==> config.mk <==
export PLATFORM = ihp-sg13g2
export DESIGN_NAME = exc_ctrl
export DESIGN_NICKNAME = d
export VERILOG_FILES = /design/src/rtl/exc_ctrl.sv
export SDC_FILE = /design/constraint.sdc
export NUM_CORES = 1
export LEC_CHECK = 0
export BUFFER_PORTS_ARGS = -buffer_cell sg13g2_buf_2
export CORE_UTILIZATION = 30
export DETAILED_ROUTE_END_ITERATION = 10
export GPL_TIMING_DRIVEN = 0
export PLACE_DENSITY_LB_ADDON = 0.12
export SYNTH_ARGS = -nofsm -noshare
export SYNTH_HDL_FRONTEND = slang
export SYNTH_SLANG_ARGS = --single-unit
==> constraint.sdc <==
create_clock -name clk -period 1.6 [get_ports clk]
set_clock_uncertainty 0.05 [all_clocks]
set_input_delay 0 -clock clk [delete_from_list [all_inputs] [get_ports clk]]
set_output_delay 0 -clock clk [all_outputs]
set_load 0.1 [all_outputs]
==> src/rtl/exc_ctrl.sv <==
// exc_ctrl: multi-source exception/interrupt controller for the LEGv8 datapath.
// Edge-detected IRQ lines with per-line mask, fixed-priority arbitration and a REQ/ack/ERET handshake.
module exc_ctrl #(
    parameter int                 NUM_IRQ  = 4,
    parameter logic [NUM_IRQ-1:0] MASK_RST = {NUM_IRQ{1'b1}}
) (
    input  logic               clk,
    input  logic               reset,
    input  logic [NUM_IRQ-1:0] irq,
    input  logic               mask_we,
    input  logic [NUM_IRQ-1:0] mask_wdata,
    input  logic               bad_instr,
    input  logic               eret,
    input  logic               exc_ack,
    output logic               exc,
    output logic [3:0]         estatus,
    output logic [NUM_IRQ-1:0] irq_ack,
    output logic               in_handler,
    output logic [NUM_IRQ-1:0] pending,
    output logic               double_fault
);

    typedef enum logic [1:0] {IDLE, REQ, HANDLER} state_t;

    localparam logic [3:0] CAUSE_NONE = 4'b0000;
    localparam logic [3:0] CAUSE_BAD  = 4'b0010;

    state_t             state;
    logic [NUM_IRQ-1:0] irq_q;
    logic [NUM_IRQ-1:0] mask;
    logic [NUM_IRQ-1:0] edge_det;
    logic [NUM_IRQ-1:0] cand;
    logic [NUM_IRQ-1:0] ack_vec;
    logic               has_cand;
    logic [2:0]         win_id;

    assign edge_det = irq & ~irq_q;
    assign cand     = pending & mask;

    // NOTE: every always_comb output gets a default first so no latch is inferred.
    // Scan from the top down so the lowest-numbered candidate is the last one written.
    always_comb begin
        has_cand = 1'b0;
        win_id   = '0;
        for (int i = NUM_IRQ - 1; i >= 0; i--) begin
            if (cand[i]) begin
                has_cand = 1'b1;
                win_id   = 3'(i);
            end
        end
    end

    // One-hot clear/ack of the IRQ being taken by the datapath this cycle.
    always_comb begin
        ack_vec = '0;
        if (state == REQ && exc_ack && estatus[3]) begin
            for (int i = 0; i < NUM_IRQ; i++) begin
                ack_vec[i] = (estatus[2:0] == 3'(i));
            end
        end
    end

    // NOTE: all state uses non-blocking assignments so every flop updates from pre-edge values.
    always_ff @(posedge clk) begin
        if (reset) begin
            state        <= IDLE;
            exc          <= 1'b0;
            estatus      <= CAUSE_NONE;
            irq_ack      <= '0;
            in_handler   <= 1'b0;
            pending      <= '0;
            double_fault <= 1'b0;
            irq_q        <= '0;
            mask         <= MASK_RST;
        end else begin
            irq_q   <= irq;
            // A fresh edge wins over the acknowledge clear in the same cycle.
            pending <= (pending & ~ack_vec) | edge_det;
            irq_ack <= ack_vec;
            if (mask_we) begin
                mask <= mask_wdata;
            end
            if (bad_instr && state != IDLE) begin
                double_fault <= 1'b1;
            end

            unique case (state)
                IDLE: begin
                    if (bad_instr) begin
                        state   <= REQ;
                        exc     <= 1'b1;
                        estatus <= CAUSE_BAD;
                    end else if (has_cand) begin
                        state   <= REQ;
                        exc     <= 1'b1;
                        estatus <= {1'b1, win_id};
                    end
                end
                REQ: begin
                    if (exc_ack) begin
                        state      <= HANDLER;
                        exc        <= 1'b0;
                        in_handler <= 1'b1;
                    end
                end
                HANDLER: begin
                    if (eret) begin
                        state      <= IDLE;
                        in_handler <= 1'b0;
                        estatus    <= CAUSE_NONE;
                    end
                end
                default: begin
                    state      <= IDLE;
                    exc        <= 1'b0;
                    in_handler <= 1'b0;
                end
            endcase
        end
    end

endmodule

==> results of run 1 <==
## worst max path at each step
stage / from / end / slack [ns]
detailed placement: pending[2] / estatus[0] / 0.61
CTS: pending[2] / estatus[0] / 0.59
finish: pending[2] / estatus[0] / 0.60
floorplan: pending[2] / estatus[0] / 0.41
global route: state[0] / pending[1] / 0.50
global placement: state[0] / pending[3] / 0.62
## sequential cells by signal, summed over array words and instances (netlist names)
register and flops:
estatus 3, mask 4, double_fault 1, in_handler 1, exc 1, pending 4
state 2, irq_q 4, irq_ack 4
## kinds of logic (layout without fill, tap and decap cells)
| family | Yosys count | count (layout) | synth area share (%) |
|---|---|---|---|
| mux | 6 | 6 | 5.49 |
| simple gates | 44 | 44 | 19.5 |
| flops | 24 | 24 | 59.3 |
| buf+inv | 10 | 51 | 3.48 |
| compound gates | 23 | 23 | 11.5 |
| other cells | 2 | 25 | 0.732 |
## power by group through the flow
stage | clock, mW | sequential, mW | combinational, mW
after floorplan | 0 | 0.949 | 0.0778
after global placement | 0 | 0.876 | 0.200
after detailed placement | 0 | 0.876 | 0.203
after CTS | 0.248 | 0.866 | 0.214
after global routing | 0.268 | 0.870 | 0.230
final | 0.235 | 0.866 | 0.212
## metal layers
layer	global-route usage, %	vias to the layer above
Metal5	0	-
Metal4	0	0
Metal3	5.98	11
Metal2	11.1	370
Metal1	-	499
## worst max-delay path, cell delays in order (launching register included)
cell and delay [ns]:
dfrbpq_1 0.22, a221oi_1 0.22, nand3_1 0.16, nand2_2 0.07, mux2_1 0.16
## through the flow
stage	setup WS, ns	area [um2]
3_3_place_gp	0.616	2390
4_1_cts	0.593	2590
5_1_grt	0.503	2590
3_5_place_dp	0.607	2410
6_report	0.602	2590
2_1_floorplan	0.412	2150
## layout by cell type (no fill, tap or decap), types with 2 or more instances in the layout
master,n
nor4_1,4
nor2_1,7
nor2b_1,9
tiehi,24
buf_4,6
a21oi_1,7
dlygate4sd3_1,7
and2_1,2
o21ai_1,9
a22oi_1,4
nor3_1,3
a21o_1,2
inv_1,6
buf_2,26
mux2_1,6
nand3_1,4
nand2b_1,5
dfrbpq_1,24
nand2_1,5
or2_1,4
buf_1,6
## synthesized netlist by cell type (all sizes together)
| master | n | area share [%] |
|---|---|---|
| a21o | 2 | 1.3 |
| a21oi | 7 | 3.2 |
| a221oi | 1 | 0.73 |
| a22oi | 4 | 2.2 |
| and2 | 2 | 0.91 |
| buf | 4 | 1.8 |
| dfrbpq | 24 | 59 |
| inv | 6 | 1.6 |
| mux2 | 6 | 5.5 |
| nand2 | 6 | 2.4 |
| nand2b | 5 | 2.3 |
| nand3 | 4 | 1.8 |
| nor2 | 7 | 2.6 |
| nor2b | 9 | 4.1 |
| nor3 | 3 | 1.4 |
| nor4 | 4 | 2.2 |
| o21ai | 9 | 4.1 |
| or2 | 4 | 1.8 |
| tiehi | 1 | 0.37 |
| tielo | 1 | 0.37 |
## final cells by class
type	count	area (um2)
multi-input combinational	73	724
inverter	6	32.7
timing repair buffer	36	372
sequential	24	1180
clock buffer	5	72.6
fill	411	3810
buffer	4	36.3
tie	25	181
## what timing repair did
item / in CTS / in global routing
hold buffers: 7 / 0
hold endpoints to repair: 11 / 0
setup buffers: 0 / 0
==> metrics.txt, run 1 <==
# TYPE chip_impl_metric gauge
chip_impl_metric{name="min_period_over_period",unit="%"} 62.4
chip_impl_metric{name="detail_route.iter0.violations",unit=""} 53
chip_impl_metric{name="avgViaCountPerCell",unit=""} 5.09
chip_impl_metric{name="crit_fanout",unit=""} 5
chip_impl_metric{name="layout-area-overhead-vs-synth",unit="%"} 30.8
chip_impl_metric{name="pwr-share-comb",unit="%"} 16.2
chip_impl_info{name="setup.worst_path.start_class",value="register"} 1
chip_impl_metric{name="tapcell.inserted",unit=""} 0
chip_impl_metric{name="cp_data_arrival_time",unit="ns"} 1.02
chip_impl_metric{name="maxCapViolCount",unit=""} 0
chip_impl_metric{name="chipHeight",unit="um"} 116
chip_impl_metric{name="clock_tree.htree_level_count",unit=""} 2
chip_impl_metric{name="cts_inserted_buffers",unit=""} 5
chip_impl_metric{name="initial_core_util",unit="%"} 31.0
chip_impl_metric{name="grt_overflow",unit=""} 0
chip_impl_metric{name="cts.clk_slew.worst_paths",unit="ns"} 0.05
chip_impl_metric{name="final-hold-violation-count",unit=""} 0
chip_impl_metric{name="p_int",unit="mW"} 1.03
chip_impl_metric{name="setup_total_negative_slack",unit="ns"} 0
chip_impl_metric{name="synth-seq-cells",unit=""} 24
chip_impl_info{name="worst_r2r_startpoint",value="pending[2]"} 1
chip_impl_metric{name="setup_violation_total_in_the_final_timing_report",unit=""} 0
chip_impl_metric{name="fin_hold_ws",unit="ns"} 0.0107
chip_impl_metric{name="switching_power",unit="mW"} 0.283
chip_impl_metric{name="period_needed",unit="ns"} 0.998
chip_impl_info{name="clk_root_buffer_cell",value="buf_4"} 1
chip_impl_metric{name="antenna_violating_nets_post_route",unit=""} 0
chip_impl_info{name="category_of_the_most_critical_setup_path",value="register to register"} 1
chip_impl_metric{name="avgSynthCellArea",unit="um2"} 18.2
chip_impl_metric{name="report.final.slew_viol_count",unit=""} 0
chip_impl_metric{name="synthCells",unit=""} 109
chip_impl_info{name="clock_tree_from_tritoncts",value="built"} 1
chip_impl_metric{name="core_region_area",unit="um2"} 6400
chip_impl_metric{name="total_length_of_routed_metal4_wires",unit="um"} 83
chip_impl_metric{name="antennaDiodeCount",unit=""} 0
chip_impl_metric{name="holdPathStages",unit=""} 3
chip_impl_info{name="rsz0062_at_grt",value="no"} 1
chip_impl_info{name="class_of_the_tightest_hold_or_removal_check",value="input port to register"} 1
chip_impl_metric{name="io_buffers",unit=""} 26
chip_impl_metric{name="drv_fanout",unit=""} 0
chip_impl_info{name="top_layer_used",value="Metal4"} 1
chip_impl_info{name="run_status",value="complete, no violations"} 1
chip_impl_metric{name="drc_errors",unit=""} 0
chip_impl_metric{name="worst_pin_slew",unit="ns"} 0.220
chip_impl_metric{name="share_of_synthesized_area_occupied_by_flip_flops_and_latches",unit="%"} 59.3
chip_impl_metric{name="number_of_antenna_violations_at_the_first_check_in_global_routing",unit=""} 0
chip_impl_metric{name="max_freq",unit="MHz"} 1000
chip_impl_metric{name="metal2_length",unit="um"} 2020
chip_impl_info{name="worst_setup_path_end_kind",value="register"} 1
chip_impl_metric{name="p_sw_share",unit="%"} 21.6
chip_impl_metric{name="cellLeakagePower",unit="nW"} 247
chip_impl_metric{name="power.density_cell_area",unit="nW/um2"} 506
chip_impl_metric{name="first_global_vias",unit=""} 965
chip_impl_metric{name="grt.total_usage",unit="%"} 4.10
chip_impl_metric{name="final_util",unit="%"} 40.5
chip_impl_metric{name="slew-limit-headroom",unit="%"} 91.2
chip_impl_metric{name="placement_rows",unit=""} 21
chip_impl_metric{name="worst-r2r-cell-count",unit=""} 4
chip_impl_metric{name="cts_sinks",unit=""} 24
chip_impl_metric{name="io_pins",unit=""} 29
chip_impl_metric{name="floorplan.die_area",unit="um2"} 13500
chip_impl_info{name="r2r_end",value="estatus[0]"} 1
chip_impl_metric{name="detailroute.wirelength.metal3",unit="um"} 1560
chip_impl_metric{name="clock_tree.buffer_depth",unit=""} 2
chip_impl_metric{name="post_cts_resize_count",unit=""} 0
chip_impl_metric{name="mappedNetlistArea",unit="um2"} 1980
chip_impl_metric{name="p_seq_share",unit="%"} 65.9
chip_impl_metric{name="die_width",unit="um"} 116
chip_impl_metric{name="final_nets",unit=""} 189
chip_impl_metric{name="reg2reg_slack",unit="ns"} 0.60
chip_impl_metric{name="critical_path_required",unit="ns"} 1.62
chip_impl_metric{name="synthesis.yosys.warnings",unit=""} 1
chip_impl_metric{name="grt_pass1_wl",unit="um"} 5940
chip_impl_metric{name="finalPower",unit="mW"} 1.31
chip_impl_info{name="hold_path_end",value="mask[1]"} 1
chip_impl_metric{name="detail_route.wl_per_cell",unit="um"} 21.1
chip_impl_metric{name="worst_ir_drop_vdd",unit="mV"} 2.92
chip_impl_metric{name="dp.cells",unit=""} 161
chip_impl_metric{name="largest_net_degree_at_the_start_of_global_routing",unit=""} 9
chip_impl_metric{name="routed_wirelength",unit="um"} 3660
chip_impl_metric{name="layout-drive-gt1-share",unit="%"} 19.1
chip_impl_metric{name="clkLatencyLatePin",unit="ns"} 0.19
chip_impl_metric{name="detail_route.first_pass.iterations",unit=""} 4
chip_impl_metric{name="p_clk_share",unit="%"} 17.9
chip_impl_info{name="hp-start",value="mask_wdata[1]"} 1
chip_impl_metric{name="layoutNonFillerInstCount",unit=""} 173
chip_impl_metric{name="synth_cell_type_count",unit=""} 22
chip_impl_metric{name="gp_congestion",unit=""} 0.475
chip_impl_metric{name="num_vias",unit=""} 880
chip_impl_metric{name="place_hpwl",unit="um"} 2970
No activity file was read; power rests on OpenSTA's default activity.
==> run 2, diff against run 1 <==
==> constraint.sdc (replaced) <==
create_clock -name clk -period 1 [get_ports clk]
set_clock_uncertainty 0.05 [all_clocks]
set_input_delay 0 -clock clk [delete_from_list [all_inputs] [get_ports clk]]
set_output_delay 0 -clock clk [all_outputs]
set_load 0.1 [all_outputs]
==> metrics.txt, run 2 (synthesized netlist as in run 1, its figures left out) <==
# TYPE chip_impl_metric gauge
chip_impl_metric{name="number_of_antenna_violations_at_the_first_check_in_global_routing",unit=""} 0
chip_impl_metric{name="cp_data_arrival_time",unit="ns"} 0.99
chip_impl_metric{name="setup_total_negative_slack",unit="ns"} 0
chip_impl_metric{name="routed_wirelength",unit="um"} 3780
chip_impl_metric{name="drc_errors",unit=""} 0
chip_impl_metric{name="grt.total_usage",unit="%"} 4.17
chip_impl_metric{name="place_hpwl",unit="um"} 2980
chip_impl_metric{name="critical_path_required",unit="ns"} 1.03
chip_impl_info{name="rsz0062_at_grt",value="yes"} 1
chip_impl_info{name="layout.cells.most_common_list",value="buf_2, tiehi, dfrbpq_1, buf_1"} 1
chip_impl_metric{name="antennaDiodeCount",unit=""} 0
chip_impl_metric{name="fin_hold_ws",unit="ns"} 0.0203
chip_impl_info{name="setup.worst_path.start_class",value="input port"} 1
chip_impl_metric{name="avgViaCountPerCell",unit=""} 5.15
chip_impl_metric{name="clock_tree.buffer_depth",unit=""} 2
chip_impl_metric{name="core_region_area",unit="um2"} 6400
chip_impl_metric{name="gp_congestion",unit=""} 0.469
chip_impl_info{name="category_of_the_most_critical_setup_path",value="input port to register"} 1
chip_impl_metric{name="grt_pass1_wl",unit="um"} 6120
chip_impl_info{name="layout_commonest_cell",value="buf_2"} 1
chip_impl_metric{name="largest_net_degree_at_the_start_of_global_routing",unit=""} 9
chip_impl_metric{name="slew-limit-headroom",unit="%"} 91.2
chip_impl_metric{name="final-hold-violation-count",unit=""} 0
chip_impl_metric{name="placement_rows",unit=""} 21
chip_impl_metric{name="maxCapViolCount",unit=""} 0
chip_impl_metric{name="fillCellCount",unit=""} 415
chip_impl_metric{name="final_util",unit="%"} 41.8
chip_impl_metric{name="io_buffers",unit=""} 26
chip_impl_metric{name="report.final.slew_viol_count",unit=""} 0
chip_impl_metric{name="io_pins",unit=""} 29
chip_impl_metric{name="power.density_cell_area",unit="nW/um2"} 805
chip_impl_metric{name="antenna_violating_nets_post_route",unit=""} 0
chip_impl_metric{name="worst_ir_drop_vdd",unit="mV"} 23.5
chip_impl_metric{name="detail_route.iter0.violations",unit=""} 53
chip_impl_metric{name="layout-drive-gt1-share",unit="%"} 24.0
chip_impl_metric{name="floorplan.die_area",unit="um2"} 13500
chip_impl_info{name="worst_setup_path_end_kind",value="register"} 1
chip_impl_metric{name="grt_overflow",unit=""} 0
chip_impl_metric{name="final_nets",unit=""} 193
chip_impl_info{name="class_of_the_tightest_hold_or_removal_check",value="input port to register"} 1
chip_impl_metric{name="die_width",unit="um"} 116
chip_impl_metric{name="worst_pin_slew",unit="ns"} 0.221
chip_impl_metric{name="max_freq",unit="MHz"} 1040
chip_impl_metric{name="preCtsSetupSlack",unit="ns"} 0.0365
chip_impl_info{name="clock_tree_from_tritoncts",value="built"} 1
chip_impl_metric{name="setup_slack",unit="ns"} 0.0390
chip_impl_metric{name="cellLeakagePower",unit="nW"} 244
chip_impl_metric{name="clkLatencyLatePin",unit="ns"} 0.19
chip_impl_metric{name="cts_sinks",unit=""} 24
chip_impl_info{name="run_status",value="complete, no violations"} 1
chip_impl_metric{name="drv_fanout",unit=""} 0
chip_impl_metric{name="min_period_over_period",unit="%"} 96.1
chip_impl_metric{name="crit_fanout",unit=""} 5
chip_impl_metric{name="finalPower",unit="mW"} 2.15
chip_impl_info{name="clk_root_buffer_cell",value="buf_4"} 1
chip_impl_metric{name="num_vias",unit=""} 922
chip_impl_metric{name="detail_route.wl_per_cell",unit="um"} 21.1
chip_impl_metric{name="detail_route.first_pass.iterations",unit=""} 4
chip_impl_metric{name="clock_tree.htree_level_count",unit=""} 2
chip_impl_metric{name="chipHeight",unit="um"} 116
chip_impl_metric{name="cts.clk_slew.worst_paths",unit="ns"} 0.05
chip_impl_metric{name="setup_violation_total_in_the_final_timing_report",unit=""} 0
chip_impl_metric{name="tapcell.inserted",unit=""} 0
chip_impl_metric{name="cts_inserted_buffers",unit=""} 5
chip_impl_metric{name="period_needed",unit="ns"} 0.961
chip_impl_metric{name="reg2reg_slack",unit="ns"} 0.05
chip_impl_metric{name="initial_core_util",unit="%"} 31.0
chip_impl_metric{name="layout-area-overhead-vs-synth",unit="%"} 34.9
chip_impl_metric{name="first_global_vias",unit=""} 979
run 2: cell count changes in the layout (fill, tap and decap cells not counted), sizes merged:
cell         change
buf              +4
dlygate4sd3      +2
run 2: per-stage QoR:
step / area, um2 / std cells
global placement: 2400 / 158
finish: 2680 / 179
CTS: 2620 / 175
detailed placement: 2420 / 161
floorplan: 2160 / 132
global route: 2680 / 179
run 2: final timing paths:
kind	startpoint	to	cells past startpoint
worst max-delay path	bad_instr	estatus[0]	6
worst min-delay path	mask_wdata[3]	mask[3]	3
worst max register to register	pending[2]	estatus[0]	4
worst min register to register	double_fault	double_fault	2
run 2: final cells by class:
cell class / instances / area (um2) / share of cell area, %
Timing Repair Buffer: 40 / 419 / 15.7
Sequential cell: 24 / 1190 / 44.5
Clock buffer: 7 / 87.1 / 3.25
Multi-Input combinational cell: 73 / 729 / 27.3
Inverter: 6 / 32.7 / 1.22
Tie cell: 25 / 181 / 6.78
Buffer: 4 / 36.3 / 1.36
run 2: worst max-delay path, stage by stage:
cell and delay, ns:
dlygate4sd3_1 0.36, buf_2 0.11, a221oi_1 0.14, nand3_1 0.16
nand2_2 0.07, mux2_1 0.16
run 2: what timing repair did:
action / in CTS / in global routing
hold buffers: 7 / 2
setup endpoints to repair: 0 / 8
setup buffers: 0 / 2
gates resized for setup: 0 / 5
hold endpoints to repair: 11 / 2
run 2: power breakdown:
| group | total, mW | internal [mW] | switching (mW) |
|---|---|---|---|
| clock | 0.408 | 0.207 | 0.201 |
| combinational | 0.352 | 0.121 | 0.231 |
| sequential | 1.39 | 1.36 | 0.0346 |
run 2: metal layers:
layer   global-route usage [%]  routed length, um  share of wire, %
Metal2                    10.1               2040                54
Metal3                    6.63               1630                43
Metal4                   0.419                110               2.9
Metal5                       0                  0                 0
